**src/rtl/timer_counter_unit.sv**
```systemverilog
// timer_counter_unit: parametrised timer/counter with selectable count source,
// wrap/saturate, two compare channels with optional clear-on-compare, parallel
// load and sticky write-1-to-clear status flags.
module timer_counter_unit #(
    parameter int unsigned BIT_WIDTH = 8
) (
    input  logic                 CounterClock,
    input  logic                 CounterReset,
    input  logic                 CountEnable,
    input  logic                 CountTick,
    input  logic                 ExtEvent,
    input  logic [1:0]           CounterEdge,
    input  logic                 WrapMode,
    input  logic [1:0]           ClearMode,
    input  logic                 CounterClear,
    input  logic                 LoadEn,
    input  logic [BIT_WIDTH-1:0] LoadValue,
    input  logic [BIT_WIDTH-1:0] CompareA,
    input  logic [BIT_WIDTH-1:0] CompareB,
    input  logic [2:0]           FlagClear,
    output logic [BIT_WIDTH-1:0] TCNT,
    output logic                 Overflow,
    output logic                 MatchA,
    output logic                 MatchB,
    output logic                 EventPulse
);

    // Count source selection
    localparam logic [1:0] SRC_TICK = 2'b00;
    localparam logic [1:0] SRC_RISE = 2'b01;
    localparam logic [1:0] SRC_FALL = 2'b10;
    localparam logic [1:0] SRC_BOTH = 2'b11;

    // Clear-on-compare selection (11 behaves as free-run)
    localparam logic [1:0] CTC_A = 2'b01;
    localparam logic [1:0] CTC_B = 2'b10;

    localparam logic [BIT_WIDTH-1:0] MAX_COUNT = '1;

    logic                 ext_q;
    logic                 rise;
    logic                 fall;
    logic                 src;
    logic                 inc;
    logic                 count_ok;
    logic                 at_max;
    logic                 hit_a;
    logic                 hit_b;
    logic                 ctc_clear;
    logic                 ev_ovf;
    logic                 ev_a;
    logic                 ev_b;
    logic [BIT_WIDTH-1:0] tcnt_next;

    assign rise = ExtEvent & ~ext_q;
    assign fall = ~ExtEvent & ext_q;

    // Select the active count source
    always_comb begin
        src = 1'b0;
        case (CounterEdge)
            SRC_TICK: src = CountTick;
            SRC_RISE: src = rise;
            SRC_FALL: src = fall;
            SRC_BOTH: src = rise | fall;
            default:  src = 1'b0;
        endcase
    end

    assign inc       = CountEnable & src;
    assign at_max    = (TCNT == MAX_COUNT);
    assign hit_a     = (TCNT == CompareA);
    assign hit_b     = (TCNT == CompareB);
    assign ctc_clear = ((ClearMode == CTC_A) & hit_a) | ((ClearMode == CTC_B) & hit_b);

    // Clear and load swallow a coincident increment, including its events
    assign count_ok = inc & ~CounterClear & ~LoadEn;
    assign ev_a     = count_ok & hit_a;
    assign ev_b     = count_ok & hit_b;
    assign ev_ovf   = count_ok & at_max & ~ctc_clear;

    // Next counter value: clear, then load, then increment (CTC, wrap/saturate)
    always_comb begin
        tcnt_next = TCNT;
        if (CounterClear) begin
            tcnt_next = '0;
        end else if (LoadEn) begin
            tcnt_next = LoadValue;
        end else if (inc) begin
            if (ctc_clear) begin
                tcnt_next = '0;
            end else if (at_max) begin
                tcnt_next = WrapMode ? '0 : MAX_COUNT;
            end else begin
                tcnt_next = TCNT + 1'b1;
            end
        end
    end

    // Edge-detect history; reset loads the live level so release makes no edge
    always_ff @(posedge CounterClock) begin
        ext_q <= ExtEvent;
    end

    // Counter register
    always_ff @(posedge CounterClock) begin
        if (CounterReset) begin
            TCNT <= '0;
        end else begin
            TCNT <= tcnt_next;
        end
    end

    // Sticky flags: a new event outranks a same-cycle clear request
    always_ff @(posedge CounterClock) begin
        if (CounterReset) begin
            Overflow <= 1'b0;
            MatchA   <= 1'b0;
            MatchB   <= 1'b0;
        end else begin
            Overflow <= ev_ovf | (Overflow & ~FlagClear[0]);
            MatchA   <= ev_a   | (MatchA   & ~FlagClear[1]);
            MatchB   <= ev_b   | (MatchB   & ~FlagClear[2]);
        end
    end

    // Interrupt strobe: one cycle per cycle with any event, independent of flags
    always_ff @(posedge CounterClock) begin
        if (CounterReset) begin
            EventPulse <= 1'b0;
        end else begin
            EventPulse <= ev_ovf | ev_a | ev_b;
        end
    end

endmodule

```
**config.mk**
```make
export PLATFORM = ihp-sg13g2
export DESIGN_NAME = timer_counter_unit
export DESIGN_NICKNAME = d
export VERILOG_FILES = /design/src/rtl/timer_counter_unit.sv
export SDC_FILE = /design/constraint.sdc
export NUM_CORES = 1
export LEC_CHECK = 0
export BUFFER_PORTS_ARGS = -buffer_cell sg13g2_buf_2
export CAP_MARGIN = 20
export CORE_AREA = 17 17 80 83
export CTS_BUF_LIST = sg13g2_buf_4
export DETAILED_ROUTE_END_ITERATION = 10
export DIE_AREA = 0 0 97 100
export HOLD_SLACK_MARGIN = 0.15
export PLACE_DENSITY = 0.76
export SYNTH_ARGS = -nofsm -noshare
export SYNTH_HDL_FRONTEND = slang
export SYNTH_SLANG_ARGS = --single-unit
```
**constraint.sdc**
```tcl
create_clock -name CounterClock -period 1.6 [get_ports CounterClock]
set_input_delay 0.32 -clock CounterClock [delete_from_list [all_inputs] [get_ports CounterClock]]
set_output_delay 0.32 -clock CounterClock [all_outputs]
set_load 0.02 [all_outputs]
```
**ihp-sg13g2_excerpts/config.mk**
```make
# Some lines of ihp-sg13g2/config.mk
# The design's config.mk overrides what is set with ?=.
export DONT_USE_CELLS += \
sg13g2_lgcp_1 \
sg13g2_sighold \
sg13g2_slgcp_1 \
sg13g2_dfrbp_2
export MIN_ROUTING_LAYER    ?= Metal2
export MAX_ROUTING_LAYER    ?= Metal5
```
**ihp-sg13g2_excerpts/tech.lef**
```lef
# Some lines of ihp-sg13g2/lef/sg13g2_tech.lef
LAYER Metal2
  TYPE ROUTING ;
  DIRECTION VERTICAL ;
  PITCH 0.48 ;
  WIDTH 0.20 ;
END Metal2
LAYER Metal3
  TYPE ROUTING ;
  DIRECTION HORIZONTAL ;
  PITCH 0.42 ;
  WIDTH 0.20 ;
END Metal3
LAYER Metal4
  TYPE ROUTING ;
  DIRECTION VERTICAL ;
  PITCH 0.48 ;
  WIDTH 0.20 ;
END Metal4
LAYER Metal5
  TYPE ROUTING ;
  DIRECTION HORIZONTAL ;
  PITCH 0.42 ;
  WIDTH 0.20 ;
END Metal5
# Some lines of ihp-sg13g2/lef/sg13g2_stdcell.lef
SITE CoreSite
  CLASS CORE ;
  SIZE 0.48 BY 3.78 ;
END CoreSite
```
**ihp-sg13g2_excerpts/setRC.tcl**
```tcl
# Some lines of ihp-sg13g2/setRC.tcl
# Resistance in kohm and capacitance in pF, per um of wire. Final timing uses extracted values instead.
set_layer_rc -layer Metal2 -resistance 2.53519E-03 -capacitance 1.69121E-04
set_layer_rc -layer Metal3 -resistance 1.54329E-03 -capacitance 1.82832E-04
set_layer_rc -layer Metal4 -resistance 6.31424E-04 -capacitance 1.66454E-04
set_layer_rc -layer Metal5 -resistance 6.84051E-04 -capacitance 8.57431E-05
set_wire_rc -signal -resistance 2.07259E-03 -capacitance 1.73072E-04
set_wire_rc -clock -resistance 2.48603E-03 -capacitance 1.44812E-04
```
**ihp-sg13g2_excerpts/cells.lib**
```liberty
/* Excerpt of the cell library that the flow read, with its values unchanged. It holds, for a
   selection of cell families, the type with the most total area after synthesis of run 1. Some
   cells of the worst setup path after layout of run 1 are included. Delay tables are given for some
   arcs of that path. The other tables are samples, cut to their first index points. Other cells,
   attributes and tables are omitted. */
/* ihp-sg13g2/lib/sg13g2_stdcell_typ_1p20V_25C.lib */
library (sg13g2_stdcell_typ_1p20V_25C) {
  delay_model : table_lookup;
  capacitive_load_unit (1,pf);
  leakage_power_unit : "1pW";
  time_unit : "1ns";
  voltage_unit : "1V";
  nom_temperature : 25;
  nom_voltage : 1.2;
  operating_conditions (sg13g2_stdcell_typ_1p20V_25C) {
    process : 1;
    temperature : 25;
    voltage : 1.2;
  }
  power_lut_template (POWER_7x7ds1) {
    variable_1 : input_transition_time;
    variable_2 : total_output_net_capacitance;
  }
  lu_table_template (TIMING_DELAY_7x7ds1) {
    variable_1 : input_net_transition;
    variable_2 : total_output_net_capacitance;
  }
  power_lut_template (passive_POWER_7x1ds1) {
    variable_1 : input_transition_time;
  }
  cell (sg13g2_a22oi_1) {
    area : 10.8486;
    cell_leakage_power : 138.865;
    pin (Y) {
      direction : "output";
      function : "!((A1*A2)+(B1*B2))";
    }
    pin (A1) {
      direction : "input";
      capacitance : 0.00310361;
    }
    pin (A2) {
      direction : "input";
      capacitance : 0.00309569;
    }
    pin (B1) {
      direction : "input";
      capacitance : 0.00303787;
    }
    pin (B2) {
      direction : "input";
      capacitance : 0.00301539;
    }
  }
  cell (sg13g2_and4_1) {
    area : 14.5152;
    pin (X) {
      direction : "output";
      function : "(A*B*C*D)";
      timing () {
        related_pin : "D";
        timing_sense : positive_unate;
        timing_type : combinational;
        cell_rise (TIMING_DELAY_7x7ds1) {
          index_1 ("0.0186, 0.0966, 0.174, 0.3294, 0.6408, 1.263, 2.5074");
          index_2 ("0.001, 0.0234, 0.039, 0.0648, 0.108, 0.18, 0.3");
          values ( \
            "0.139669, 0.222515, 0.268042, 0.340424, 0.460277, 0.659686, 0.992166", \
            "0.167619, 0.250848, 0.296248, 0.368772, 0.488779, 0.688332, 1.02136", \
            "0.188147, 0.272422, 0.317811, 0.390374, 0.51056, 0.710065, 1.04319", \
            "0.219707, 0.306693, 0.352879, 0.425586, 0.545731, 0.74549, 1.07782", \
            "0.266848, 0.358678, 0.406037, 0.478739, 0.599117, 0.799065, 1.13135", \
            "0.328531, 0.433812, 0.482444, 0.556144, 0.67682, 0.876498, 1.209", \
            "0.406744, 0.535035, 0.590055, 0.667628, 0.790693, 0.991839, 1.32368" \
          );
        }
      }
    }
    pin (A) {
      direction : "input";
      capacitance : 0.00236977;
    }
    pin (B) {
      direction : "input";
      capacitance : 0.00249579;
    }
    pin (C) {
      direction : "input";
      capacitance : 0.00249119;
    }
    pin (D) {
      direction : "input";
      capacitance : 0.00249915;
    }
  }
  cell (sg13g2_dfrbpq_1) {
    area : 48.9888;
    cell_leakage_power : 510.516;
    pin (Q) {
      direction : "output";
      function : "IQ";
    }
    pin (CLK) {
      direction : "input";
      capacitance : 0.00276968;
      internal_power () {
        rise_power (passive_POWER_7x1ds1) {
          index_1 ("0.0186, 0.0966, 0.174");
          values ( \
            "0.0110468, 0.0106605, 0.0106869" \
          );
        }
      }
    }
    pin (D) {
      direction : "input";
      capacitance : 0.00141962;
    }
    pin (RESET_B) {
      direction : "input";
      capacitance : 0.00508666;
    }
    ff (IQ,IQN) {
      clear : "RESET_B'";
      clocked_on : "CLK";
      next_state : "D";
    }
  }
  cell (sg13g2_nor2_2) {
    area : 10.8864;
    pin (Y) {
      direction : "output";
      function : "!(A+B)";
      timing () {
        related_pin : "B";
        timing_sense : negative_unate;
        timing_type : combinational;
        cell_rise (TIMING_DELAY_7x7ds1) {
          index_1 ("0.0186, 0.0966, 0.174, 0.3294, 0.6408, 1.263, 2.5074");
          index_2 ("0.001, 0.0234, 0.039, 0.0648, 0.108, 0.18, 0.3");
          values ( \
            "0.0310609, 0.0993172, 0.144975, 0.219761, 0.344584, 0.552478, 0.899323", \
            "0.0515849, 0.133242, 0.179925, 0.255235, 0.380412, 0.588677, 0.935714", \
            "0.062146, 0.161613, 0.212425, 0.289809, 0.415365, 0.623506, 0.970105", \
            "0.0767924, 0.204997, 0.266687, 0.354271, 0.486423, 0.696637, 1.04305", \
            "0.0960221, 0.26652, 0.346924, 0.456857, 0.612191, 0.839146, 1.19266", \
            "0.121341, 0.34647, 0.454533, 0.599503, 0.797765, 1.07213, 1.46405", \
            "0.153764, 0.45101, 0.594452, 0.790402, 1.05603, 1.41106, 1.90204" \
          );
        }
      }
    }
    pin (A) {
      direction : "input";
      capacitance : 0.00580332;
    }
    pin (B) {
      direction : "input";
      capacitance : 0.00560432;
    }
  }
  cell (sg13g2_nor2b_1) {
    area : 9.072;
    cell_leakage_power : 130.258;
    pin (Y) {
      direction : "output";
      function : "!(A+!B_N)";
    }
    pin (A) {
      direction : "input";
      capacitance : 0.00292348;
    }
    pin (B_N) {
      direction : "input";
      capacitance : 0.00226593;
    }
  }
  cell (sg13g2_o21ai_1) {
    area : 9.072;
    cell_leakage_power : 126.64;
    pin (Y) {
      direction : "output";
      function : "!((A1+A2)*B1)";
      timing () {
        related_pin : "A2";
        timing_sense : negative_unate;
        timing_type : combinational;
        cell_rise (TIMING_DELAY_7x7ds1) {
          index_1 ("0.0186, 0.0966, 0.174, 0.3294, 0.6408, 1.263, 2.5074");
          index_2 ("0.001, 0.0234, 0.039, 0.0648, 0.108, 0.18, 0.3");
          values ( \
            "0.0584838, 0.216364, 0.323736, 0.501108, 0.797254, 1.29094, 2.11355", \
            "0.0878974, 0.251992, 0.359716, 0.537206, 0.834034, 1.32767, 2.1505", \
            "0.108542, 0.286795, 0.394957, 0.572486, 0.869307, 1.3633, 2.186", \
            "0.138326, 0.351492, 0.466028, 0.646014, 0.942668, 1.43697, 2.25916", \
            "0.182284, 0.454787, 0.590403, 0.787454, 1.09313, 1.58775, 2.4096", \
            "0.246029, 0.602823, 0.773941, 1.01491, 1.36082, 1.8818, 2.7062", \
            "0.341258, 0.812032, 1.03885, 1.34698, 1.78162, 2.39048, 3.28783" \
          );
        }
      }
    }
    pin (A1) {
      direction : "input";
      capacitance : 0.00337155;
    }
    pin (A2) {
      direction : "input";
      capacitance : 0.0033406;
    }
    pin (B1) {
      direction : "input";
      capacitance : 0.00320963;
    }
  }
  cell (sg13g2_xnor2_1) {
    area : 14.5152;
    cell_leakage_power : 194.767;
    pin (Y) {
      direction : "output";
      function : "!(A^B)";
      internal_power () {
        related_pin : "B";
        rise_power (POWER_7x7ds1) {
          index_1 ("0.0186, 0.0966");
          index_2 ("0.001, 0.0234");
          values ( \
            "0.00795466, 0.0079216", \
            "0.00761747, 0.00777512" \
          );
        }
      }
    }
    pin (A) {
      direction : "input";
      capacitance : 0.00562179;
    }
    pin (B) {
      direction : "input";
      capacitance : 0.00508831;
    }
  }
}
```
# Word level (Yosys, flattened, before mapping)
# Index checks and enable logic that the tools add are counted.
# word_totals
in_bits,39
output_inout_bits,12
wordCells,53
register_bits,13
# op_classes
n_addsub,1
eq_ne,8
n_bitwise,29
n_reduce_logical,3
mux,6
# ops
op,n
8-bit two-way mux,5
8-bit equality test,2
1-bit AND,14
"8-bit by 1-bit adder with 8-bit output, second input constant",1
"8-bit equality test, second input constant",1
1-bit NOT,8
1-bit OR,7
"2-bit equality test, second input constant",3
"2-bit by 1-bit equality test with 1-bit output, second input constant",2
1-bit one-hot mux with 4 select lines,1
2-bit zero test,1
2-bit nonzero test,1
2-bit OR reduction,1

# Longest topological paths before layout
# Gate-level depths: netlist of run 1.
# logic_depth
ltp_word,11
ltp_mapped,8
mapped_depth_nobuf,6

# Worst setup path after synthesis of run 1
# Ideal clock, no wire load.
# synth_timing
path_type,reg2reg
start,register TCNT[0]
end,register TCNT[1]
t_required_ps,1471
synth_period_minus_slack_ps,1222
n_path_buf,1
setup_ps,129
slack_ps,378
t_arrival_ps,1093
stages_incl_launch_ff,8
path_cell_list,dfrbpq_1 -> buf_8 -> and4_1 -> and3_2 -> nand3_1 -> nor2_2 -> a21oi_1 -> o21ai_1
# synth_between
elab_chain_len,6
elab_cells_between_ends,11
classes_between,add/sub (1); eq/ne (3); mux (4); bitwise (3)
# synth_rtl
item,line,source
start: declaration,21,"output logic [BIT_WIDTH-1:0] TCNT,"
start signal: assignment,110,TCNT <= tcnt_next;
"parallel branches: the longest is 3 deep, another holds 8-bit by 1-bit adder with 8-bit output",-,
8-bit two-way mux *,90,if (ctc_clear) begin
8-bit two-way mux *,89,end else if (inc) begin
8-bit two-way mux *,87,end else if (LoadEn) begin
# Every way passes the cells marked *. The select of a mux whose other input is x is not followed.
# A chain may end at the register's enable or synchronous reset.

# Final worst setup path of run 1
# layout_timing
start,register TCNT[1]
end,register TCNT[3]
# Same word-level chain as after synthesis.

# Use of the excerpt's cells after synthesis of run 1
# synth_cell_usage
cell,n,area_um2
dfrbpq_1,13,636.9
xnor2_1,17,246.8
o21ai_1,12,108.9
a22oi_1,10,108.5
nor2b_1,10,90.7
and4_1,1,14.5
nor2_2,1,10.9
types not in the excerpt (17),58,526.2
all cells,122,1743.3

# Worst setup path after layout of run 1, arc by arc
# Extracted parasitics: loads include the wires, and delays are computed at the effective capacitance, not at the whole load.
# layout_path_start
path_type,reg2reg
launch_clock_arrival_ns,0.1716
# layout_path_arcs
cell,pins,edges,wire_delay_in_ns,input_slew_ns,fanout,load_pF,cell_delay_ns,t_out_ns
dfrbpq_1,CLK->Q,rise->rise,0.0000,0.0477,8,0.0495,0.3077,0.4794
and4_1,D->X,rise->rise,0.0010,0.2051,3,0.0153,0.2485,0.7288
and3_2,C->X,rise->rise,0.0000,0.0861,4,0.0164,0.1808,0.9096
nand3_1,C->Y,rise->fall,0.0001,0.0602,4,0.0193,0.1835,1.0933
nor2_2,B->Y,fall->rise,0.0002,0.1939,5,0.0220,0.1604,1.2540
nor2_1,A->Y,rise->fall,0.0004,0.1377,1,0.0037,0.0692,1.3236
o21ai_1,A2->Y,fall->rise,0.0000,0.0438,1,0.0043,0.0915,1.4152
# layout_capture
t_arrival_ns,1.4152
t_required_ns,1.6406
slack_ns,0.2253

==> key figures, run 1 <==
GRT
  • All-Layer GR Usage: ~6%
  • Initial antenna violation count: 0
  • Number of global-route vias before repair: 1010
  • Maximum number of pins on one net before global-route repair: 9
  • Overflow left after global routing: 0
  • Global-route wire length before repair: around 6400 microns

Pwr
  • Highest ir drop seen on vdd: between 5000 and 6000 uV
  • Power density over the cells: around 300 nW/um^2
  • Tot Pwr: 696.4 uW
  • Standby leakage power: around 0.1 uW

Timing
  • Shortest clock period the worst path allows after layout: roughly 1.4 ns
  • Setup Skew: between 0.002 and 0.0025 ns
  • Max-fanout violation count: 0
  • Fmax achieved: approximately 730 MHz
  • Endpoints failing hold: 0
  • RSZ-0062 raised after global routing: no
  • Slew of the pin with the lowest slew margin: slightly above 0.2 ns
  • Tcrit/Tclk final: approximately 86%
  • Sum of negative setup slack: 0 ns
  • Max-slew violations: 0
  • Worst slew margin relative to its limit: about 92%
  • Count of endpoints failing setup in the final report: 0

CTS
  • Number of buffers added by the clock tree synthesis step: 3
  • Clock transition at the registers of the reported paths: ~0.05 ns
  • Sinks on the clock net: 13
  • Insertion delay to the later sink of the worst-skew pair: around 0.17 ns
  • Post-CTS Setup Inserts: 0
  • TritonCTS clock tree: done
  • Clock Tree Buf Depth: 2
  • Total number of H-tree levels: 1
  • CTS-repair resized insts: 0
  • Hold-fix buffers, CTS: 0
  • CTS root buf: buf_4

Setup path
  • Bufs and invs on worst path: 0
  • Worst R2R Start: TCNT[1]
  • Type of origin of the critical path: flop
  • Worst Path Class, Setup: reg2reg
  • R2r worst-path depth: 6
  • R2r endpoint: TCNT[3]
  • R2R setup slack: 0.23 ns
  • Maximum fanout along the worst path: 8
  • Critical path depth in cells: 6
  • Critical path data arrival time: between 1 and 1.5 ns
  • Critical-path cell list: and4_1 > and3_2 > nand3_1 > nor2_2 > nor2_1 > o21ai_1
  • Critical path required time: about 1.6 ns
  • Library cell contributing the largest single delay on the critical path: dfrbpq_1
  • Slowest cell delay on critical path: ~0.31 ns
  • CP delay by family, top: simple AND/OR/NAND/NOR gates
  • CP endpoint kind: flop

Cells and area
  • Share of post-route cells with drive strength above 1: 28.95%
  • Final net count: between 200 and 250
  • Area added between synthesis and finish: 33.71%
  • Leading cell types in the layout, fill and taps excluded: buf_2, xnor2_1, dfrbpq_1, tiehi, o21ai_1
  • Fin util: between 60 and 70%
  • Most common cell after layout, fill and taps aside: buf_2
  • Antenna cell count: 0

Yosys
  • Post-synthesis compound-gate area fraction: between 10% and 20%
  • #FFs+latches synth: 13
  • Portion of the post-synthesis area used by sequential elements: between 30% and 40%
  • Netlist Area Pre-Place: approximately 1700 sq um
  • Mean area per synthesized cell: 14.29 sq um
  • Dominant combinational cell family by area after synthesis: simple AND/OR/NAND/NOR gates
  • Synth Instances: 122
  • Unique cell type count in the Yosys netlist: 24
  • Post-synthesis simple-gate area fraction: between 20% and 30%
  • XOR/XNOR Fraction of Synth Area: 14.99%
  • Main flop type after synthesis: dfrbpq_1
  • Share of synthesized area spent on multiplexers: 0%
  • Number of warnings printed during yosys synthesis: 1

Floorplanning
  • Num ports: 51
  • Initial cell density of the core: 46.20%
  • N_taps: 0
  • Horiz. Die Dim: slightly below 100 microns
  • Core area: 3774 sq um
  • Die outline height: around 100 microns
  • Count of standard-cell rows: 16
  • Overall die area: 9700 sq um

Route
  • Total number of vias: slightly above 1000
  • Number of nets still failing antenna checks after routing: 0
  • First-pass iteration count of the detailed router: 4
  • Final Routed Wirelength: between 4000 and 5000 microns
  • DRC violation count after routing: 0
  • Vias per cell: between 5 and 6
  • Starting DRC count in detailed routing: 59
  • Average wire per cell in the routed design: about 22 microns

Hold path
  • Hold path cells: 1
  • HP Start: ExtEvent
  • Endpoint, Worst Hold: ext_q
  • Hold WC Path Type: in2reg

Run
  • Max Cap Viol: 0

Status
  • Status: completed

Placement
  • Half-perimeter wire length of the detailed placement result: 3552 microns
  • Port Buffers: 50
  • Global placer's final weighted congestion: approximately 0.52
## how the worst max path moves through the flow
| stage | startpoint | to | slack [ns] |
|---|---|---|---|
| finish | TCNT[1] | TCNT[3] | 0.23 |
| global route | TCNT[1] | TCNT[1] | 0.11 |
| CTS | TCNT[1] | TCNT[3] | 0.24 |
| detailed placement | CompareB[3] | TCNT[3] | 0.23 |
| global placement | CompareB[3] | Overflow | 0.27 |
| floorplan | TCNT[0] | TCNT[1] | 0.38 |
## routing by layer
layer   vias to the layer above  GRT usage (%)  part of all wire, %  routed length (microns)
Metal1                      552              -                    -                        -
Metal2                      455          16.14                   56                     2316
Metal3                       14          8.887                   43                     1764
Metal4                        0         0.1598                  1.3                       54
Metal5                        -              0                    0                        0
## cell families (layout without fill, tap and decap cells)
| logic type | after synthesis | after routing |
|---|---|---|
| other cells | 1 | 13 |
| xor+xnor | 18 | 18 |
| flops | 13 | 13 |
| simple gates | 52 | 52 |
| compound gates | 28 | 28 |
| buf+inv | 10 | 66 |
## stage by stage
step | hold WS [ns] | area (sq um) | setup WS [ns] | std cells
floorplan | 0.3315 | 1831 | 0.3777 | 134
global placement | 0.3099 | 2283 | 0.2675 | 186
global route | 0.2333 | 2332 | 0.1085 | 190
CTS | 0.2391 | 2332 | 0.2379 | 190
finish | 0.2449 | 2332 | 0.2253 | 190
detailed placement | 0.3063 | 2283 | 0.2260 | 186
## synth_stat cells, drive strengths merged (3+ instances only)
master | number | share of area (%)
buf | 5 | 3.0
nor2b | 10 | 5.2
nand2b | 9 | 4.7
nand2 | 4 | 1.7
a21oi | 4 | 2.1
a22oi | 10 | 6.2
nand3 | 5 | 2.6
dfrbpq | 13 | 37
nand4 | 4 | 2.5
nand3b | 3 | 2.2
inv | 5 | 1.6
o21ai | 12 | 6.2
nor2 | 11 | 4.8
xnor2 | 17 | 14
## final cells by class
type | instances | area (sq um)
Fill cell | 220 | 1442
Multi-Input combinational cell | 98 | 1020
Sequential cell | 13 | 636.9
Timing Repair Buffer | 57 | 504.4
Tie cell | 13 | 94.35
Clock buffer | 3 | 43.55
Inverter | 5 | 27.22
Clock inverter | 1 | 5.443
## registers in the layout, indices dropped and copies added (netlist names)
name and flops:
TCNT 8, EventPulse 1, MatchA 1, MatchB 1
Overflow 1, ext_q 1
## where the power goes
group	internal [uW]	switching (uW)
sequential	447	9.19
combinational	57.6	45.1
clock	71.0	66.7
Note: power is estimated with default switching activity, not from simulation.
==> run 2, diff against run 1 <==
--- a/config.mk
+++ b/config.mk
@@ -7,12 +7,12 @@
 export LEC_CHECK = 0
 export BUFFER_PORTS_ARGS = -buffer_cell sg13g2_buf_2
 export CAP_MARGIN = 20
-export CORE_AREA = 17 17 80 83
+export CORE_MARGIN = 17
+export CORE_UTILIZATION = 45
 export CTS_BUF_LIST = sg13g2_buf_4
 export DETAILED_ROUTE_END_ITERATION = 10
-export DIE_AREA = 0 0 97 100
 export HOLD_SLACK_MARGIN = 0.15
-export PLACE_DENSITY = 0.76
+export PLACE_DENSITY = 0.79
 export SYNTH_ARGS = -nofsm -noshare
 export SYNTH_HDL_FRONTEND = slang
 export SYNTH_SLANG_ARGS = --single-unit
==> constraint.sdc (replaced) <==
create_clock -name CounterClock -period 1.25 [get_ports CounterClock]
set_input_delay 0.25 -clock CounterClock [delete_from_list [all_inputs] [get_ports CounterClock]]
set_output_delay 0.25 -clock CounterClock [all_outputs]
set_load 0.02 [all_outputs]
==> run 2 against run 1 <==
  * Sequential power up 27%
  * Utilization up 8.4 points
  * Die area down 4.5%
  * Hold slack worse by 0.074 ns
  * Clock power up 30%
  * Combinational power up 43%
  * Fmax up 20%
  * First-iteration DRC count down 34%
  * Via count up 8.5%
  * Sequential cell count unchanged
  * Register-to-register slack worse by 0.12 ns
  * Critical path type unchanged
  * Largest power group unchanged
==> key figures, run 2 (synthesis gave the netlist of run 1 again) <==
Setup path
  • Critical path launch point: TCNT[3]
  • Type of origin of the critical path: flop
  • R2r endpoint: TCNT[4]
  • R2R setup slack: 0.10 ns (-0.12 ns)
  • Library cell contributing the largest single delay on the critical path: dfrbpq_2
  • Last element of the critical path: TCNT[4]
  • Critical path data arrival time: 1.20 ns (-0.22 ns)
  • Worst Path Class, Setup: reg2reg
  • Bufs and invs on worst path: 0 (unchanged)
  • CP endpoint kind: flop
  • Critical-path cell list: and4_1 > and3_2 > nand3_1 > nor2_2 > nor2_1 > o21ai_1
  • R2r worst-path depth: 6 (unchanged)
  • CP delay by family, top: simple AND/OR/NAND/NOR gates
  • Slowest cell delay on critical path: 0.23 ns (-0.08 ns)
  • Critical path depth in cells: 6 (unchanged)
  • Maximum fanout along the worst path: 6 (-2)
  • Worst R2R Start: TCNT[3]
  • Critical path required time: 1.30 ns (-0.34 ns)

Route
  • Vias per cell: 5.405 (+0.58%)
  • Total number of vias: 1108 (+8.5%)
  • Average wire per cell in the routed design: 22.28 microns (+2.4%)
  • Detailed-routing wirelength on Metal2: 2254 microns (-2.7%)
  • Routed wl Metal3: 2164 microns (+23%)
  • Number of nets still failing antenna checks after routing: 0 (unchanged)
  • Starting DRC count in detailed routing: 39 (-34%)
  • First-pass iteration count of the detailed router: 4 (unchanged)
  • DRC violation count after routing: 0 (unchanged)
  • Routed length on Metal4: 149 microns (+180%)
  • Final Routed Wirelength: 4567 microns (+10%)

Status
  • Status: completed

GRT
  • Global-route wire length before repair: 7012 microns (+9.9%)
  • Initial antenna violation count: 0 (unchanged)
  • Maximum number of pins on one net before global-route repair: 8 (-1)
  • All-Layer GR Usage: 6.963% (+0.95 points)
  • Overflow left after global routing: 0 (unchanged)
  • GRT Max-Usage Layer: Metal2
  • Number of global-route vias before repair: 1117 (+11%)
  • Metal4 track utilization from global routing: 0.1595% (-0.00034 points)
  • Metal2 demand-to-capacity share in global routing: 17.28% (+1.1 points)
  • Metal3 global-route usage: 11.19% (+2.3 points)

Placement
  • Port Buffers: 50 (unchanged)
  • Half-perimeter wire length of the detailed placement result: 3891 microns (+9.5%)
  • Global placer's final weighted congestion: 0.5278 (+1.0%)
  • Placed instance area: 2362 sq um (+3.5%)

Cells and area
  • Final net count: 245 (+6.5%)
  • Area added between synthesis and finish: 41.21%
  • Largest register FFs: 8 (unchanged)
  • Most common cell after layout, fill and taps aside: buf_2
  • Reg with most FFs: TCNT
  • Share of post-route cells with drive strength above 1: 30.73% (+1.8 points)
  • Fin area: 2462 sq um (+5.6%)
  • Leading cell types in the layout, fill and taps excluded: buf_2, buf_1, xnor2_1, tiehi, o21ai_1
  • Antenna cell count: 0 (unchanged)

Run
  • Max Cap Viol: 0 (unchanged)

CTS
  • Hold-fix buffers, CTS: 0 (unchanged)
  • Clock Tree Buf Depth: 2 (unchanged)
  • Sinks on the clock net: 13 (unchanged)
  • Clock transition at the registers of the reported paths: 0.05 ns (about the same)
  • Insertion delay to the later sink of the worst-skew pair: 0.18 ns (about the same)
  • Number of buffers added by the clock tree synthesis step: 3 (unchanged)
  • TritonCTS clock tree: done
  • Total number of H-tree levels: 1 (unchanged)
  • CTS root buf: buf_4

Timing
  • Max-fanout violation count: 0 (unchanged)
  • Shortest clock period the worst path allows after layout: 1.148 ns (-0.2264 ns)
  • Count of endpoints failing setup in the final report: 0 (unchanged)
  • Tcrit/Tclk final: 91.86% (+5.9 points)
  • Fmax achieved: 870.9 MHz (+20%)
  • Endpoints failing hold: 0 (unchanged)
  • Sum of negative setup slack: 0 ns (unchanged)
  • Max-slew violations: 0 (unchanged)
  • RSZ-0062 raised after global routing: yes
  • Setup Skew: 0.003147 ns (+0.001050 ns)
  • Worst slew margin relative to its limit: 93.53% (+1.7 points)
  • Slew of the pin with the lowest slew margin: 0.1623 ns (-0.04279 ns)

Floorplanning
  • Num ports: 51 (unchanged)
  • Count of standard-cell rows: 15 (-1)
  • Horiz. Die Dim: 96.25 microns (-0.78%)
  • Core area: 3511 sq um (-7.0%)
  • Overall die area: 9263 sq um (-4.5%)
  • N_taps: 0 (unchanged)
  • Die outline height: 96.25 microns (-3.8%)
  • Initial cell density of the core: 49.66% (+3.5 points)

Pwr
  • Power density over the cells: 369.1 nW/um^2 (+24%)
  • Highest ir drop seen on vdd: 2768 uV (-51%)
  • Standby leakage power: 0.07676 uW (-23%)

Hold path
  • HP Start: ExtEvent
  • Hold WC Path Type: in2reg
## run 2: changes by cell type in the layout (fill, tap and decap cells not counted), sizes merged
| cell | previous run | this run |
|---|---|---|
| buf | 60 | 75 |
## run 2: layout make-up
cell class,instances,area [sq um]
clock buffer,3,43.55
clock inverter,1,5.443
fill,191,1049
inverter,5,27.22
multi-input combinational,98,1023
sequential,13,647.7
tie,13,94.35
timing repair buffer,72,620.5
## run 2: report_power, final
part	switching, uW	internal (uW)
Clock	89.4	91.0
Combinational	69.4	77.5
Sequential	7.21	574
Total	166	743
## run 2: how the worst min path moves through the flow
stage          endpoint  slack (ns)  depth (start not counted)
5_1_grt           ext_q        0.15                          1
4_1_cts           ext_q        0.16                          1
6_report          ext_q        0.17                          1
3_3_place_gp   Overflow        0.29                          2
2_1_floorplan     ext_q        0.28                          0
3_5_place_dp   Overflow        0.29                          2
## run 2: worst register-to-register path, delay by kind of cell, from the launching register on
family	cells	stage delay [ns]
and+or+nand+nor	5	0.69
AOI/OAI and AO/OA	1	0.09
DFF	1	0.23
## run 2: per-stage QoR
| step | worst slack, ns | instances | power (uW) | utilization (%) | hold WS [ns] |
|---|---|---|---|---|---|
| after floorplan | 0.02771 | 134 | 660.3 | - | 0.2822 |
| after global routing | -0.004216 | 205 | 951.4 | 70.13 | 0.1549 |
| after detailed placement | -0.08179 | 197 | 728.9 | 67.29 | 0.2894 |
| after CTS | 0.05926 | 203 | 910.6 | 69.30 | 0.1643 |
| final | 0.1017 | 205 | 908.8 | 70.13 | 0.1710 |
| after global placement | -0.05931 | 197 | 724.6 | 67.29 | 0.2930 |
## run 2: routing by layer
layer,share of wire [%],up-vias
Metal1,-,585
Metal2,49,491
Metal3,47,32
Metal4,3.3,0
Metal5,0,-
## run 2: what timing repair did
action	CTS	global route
gates resized for setup	0	7
pin swaps	1	9
gates cloned	0	0
setup buffers	2	2
endpoints found under the setup margin	8	9
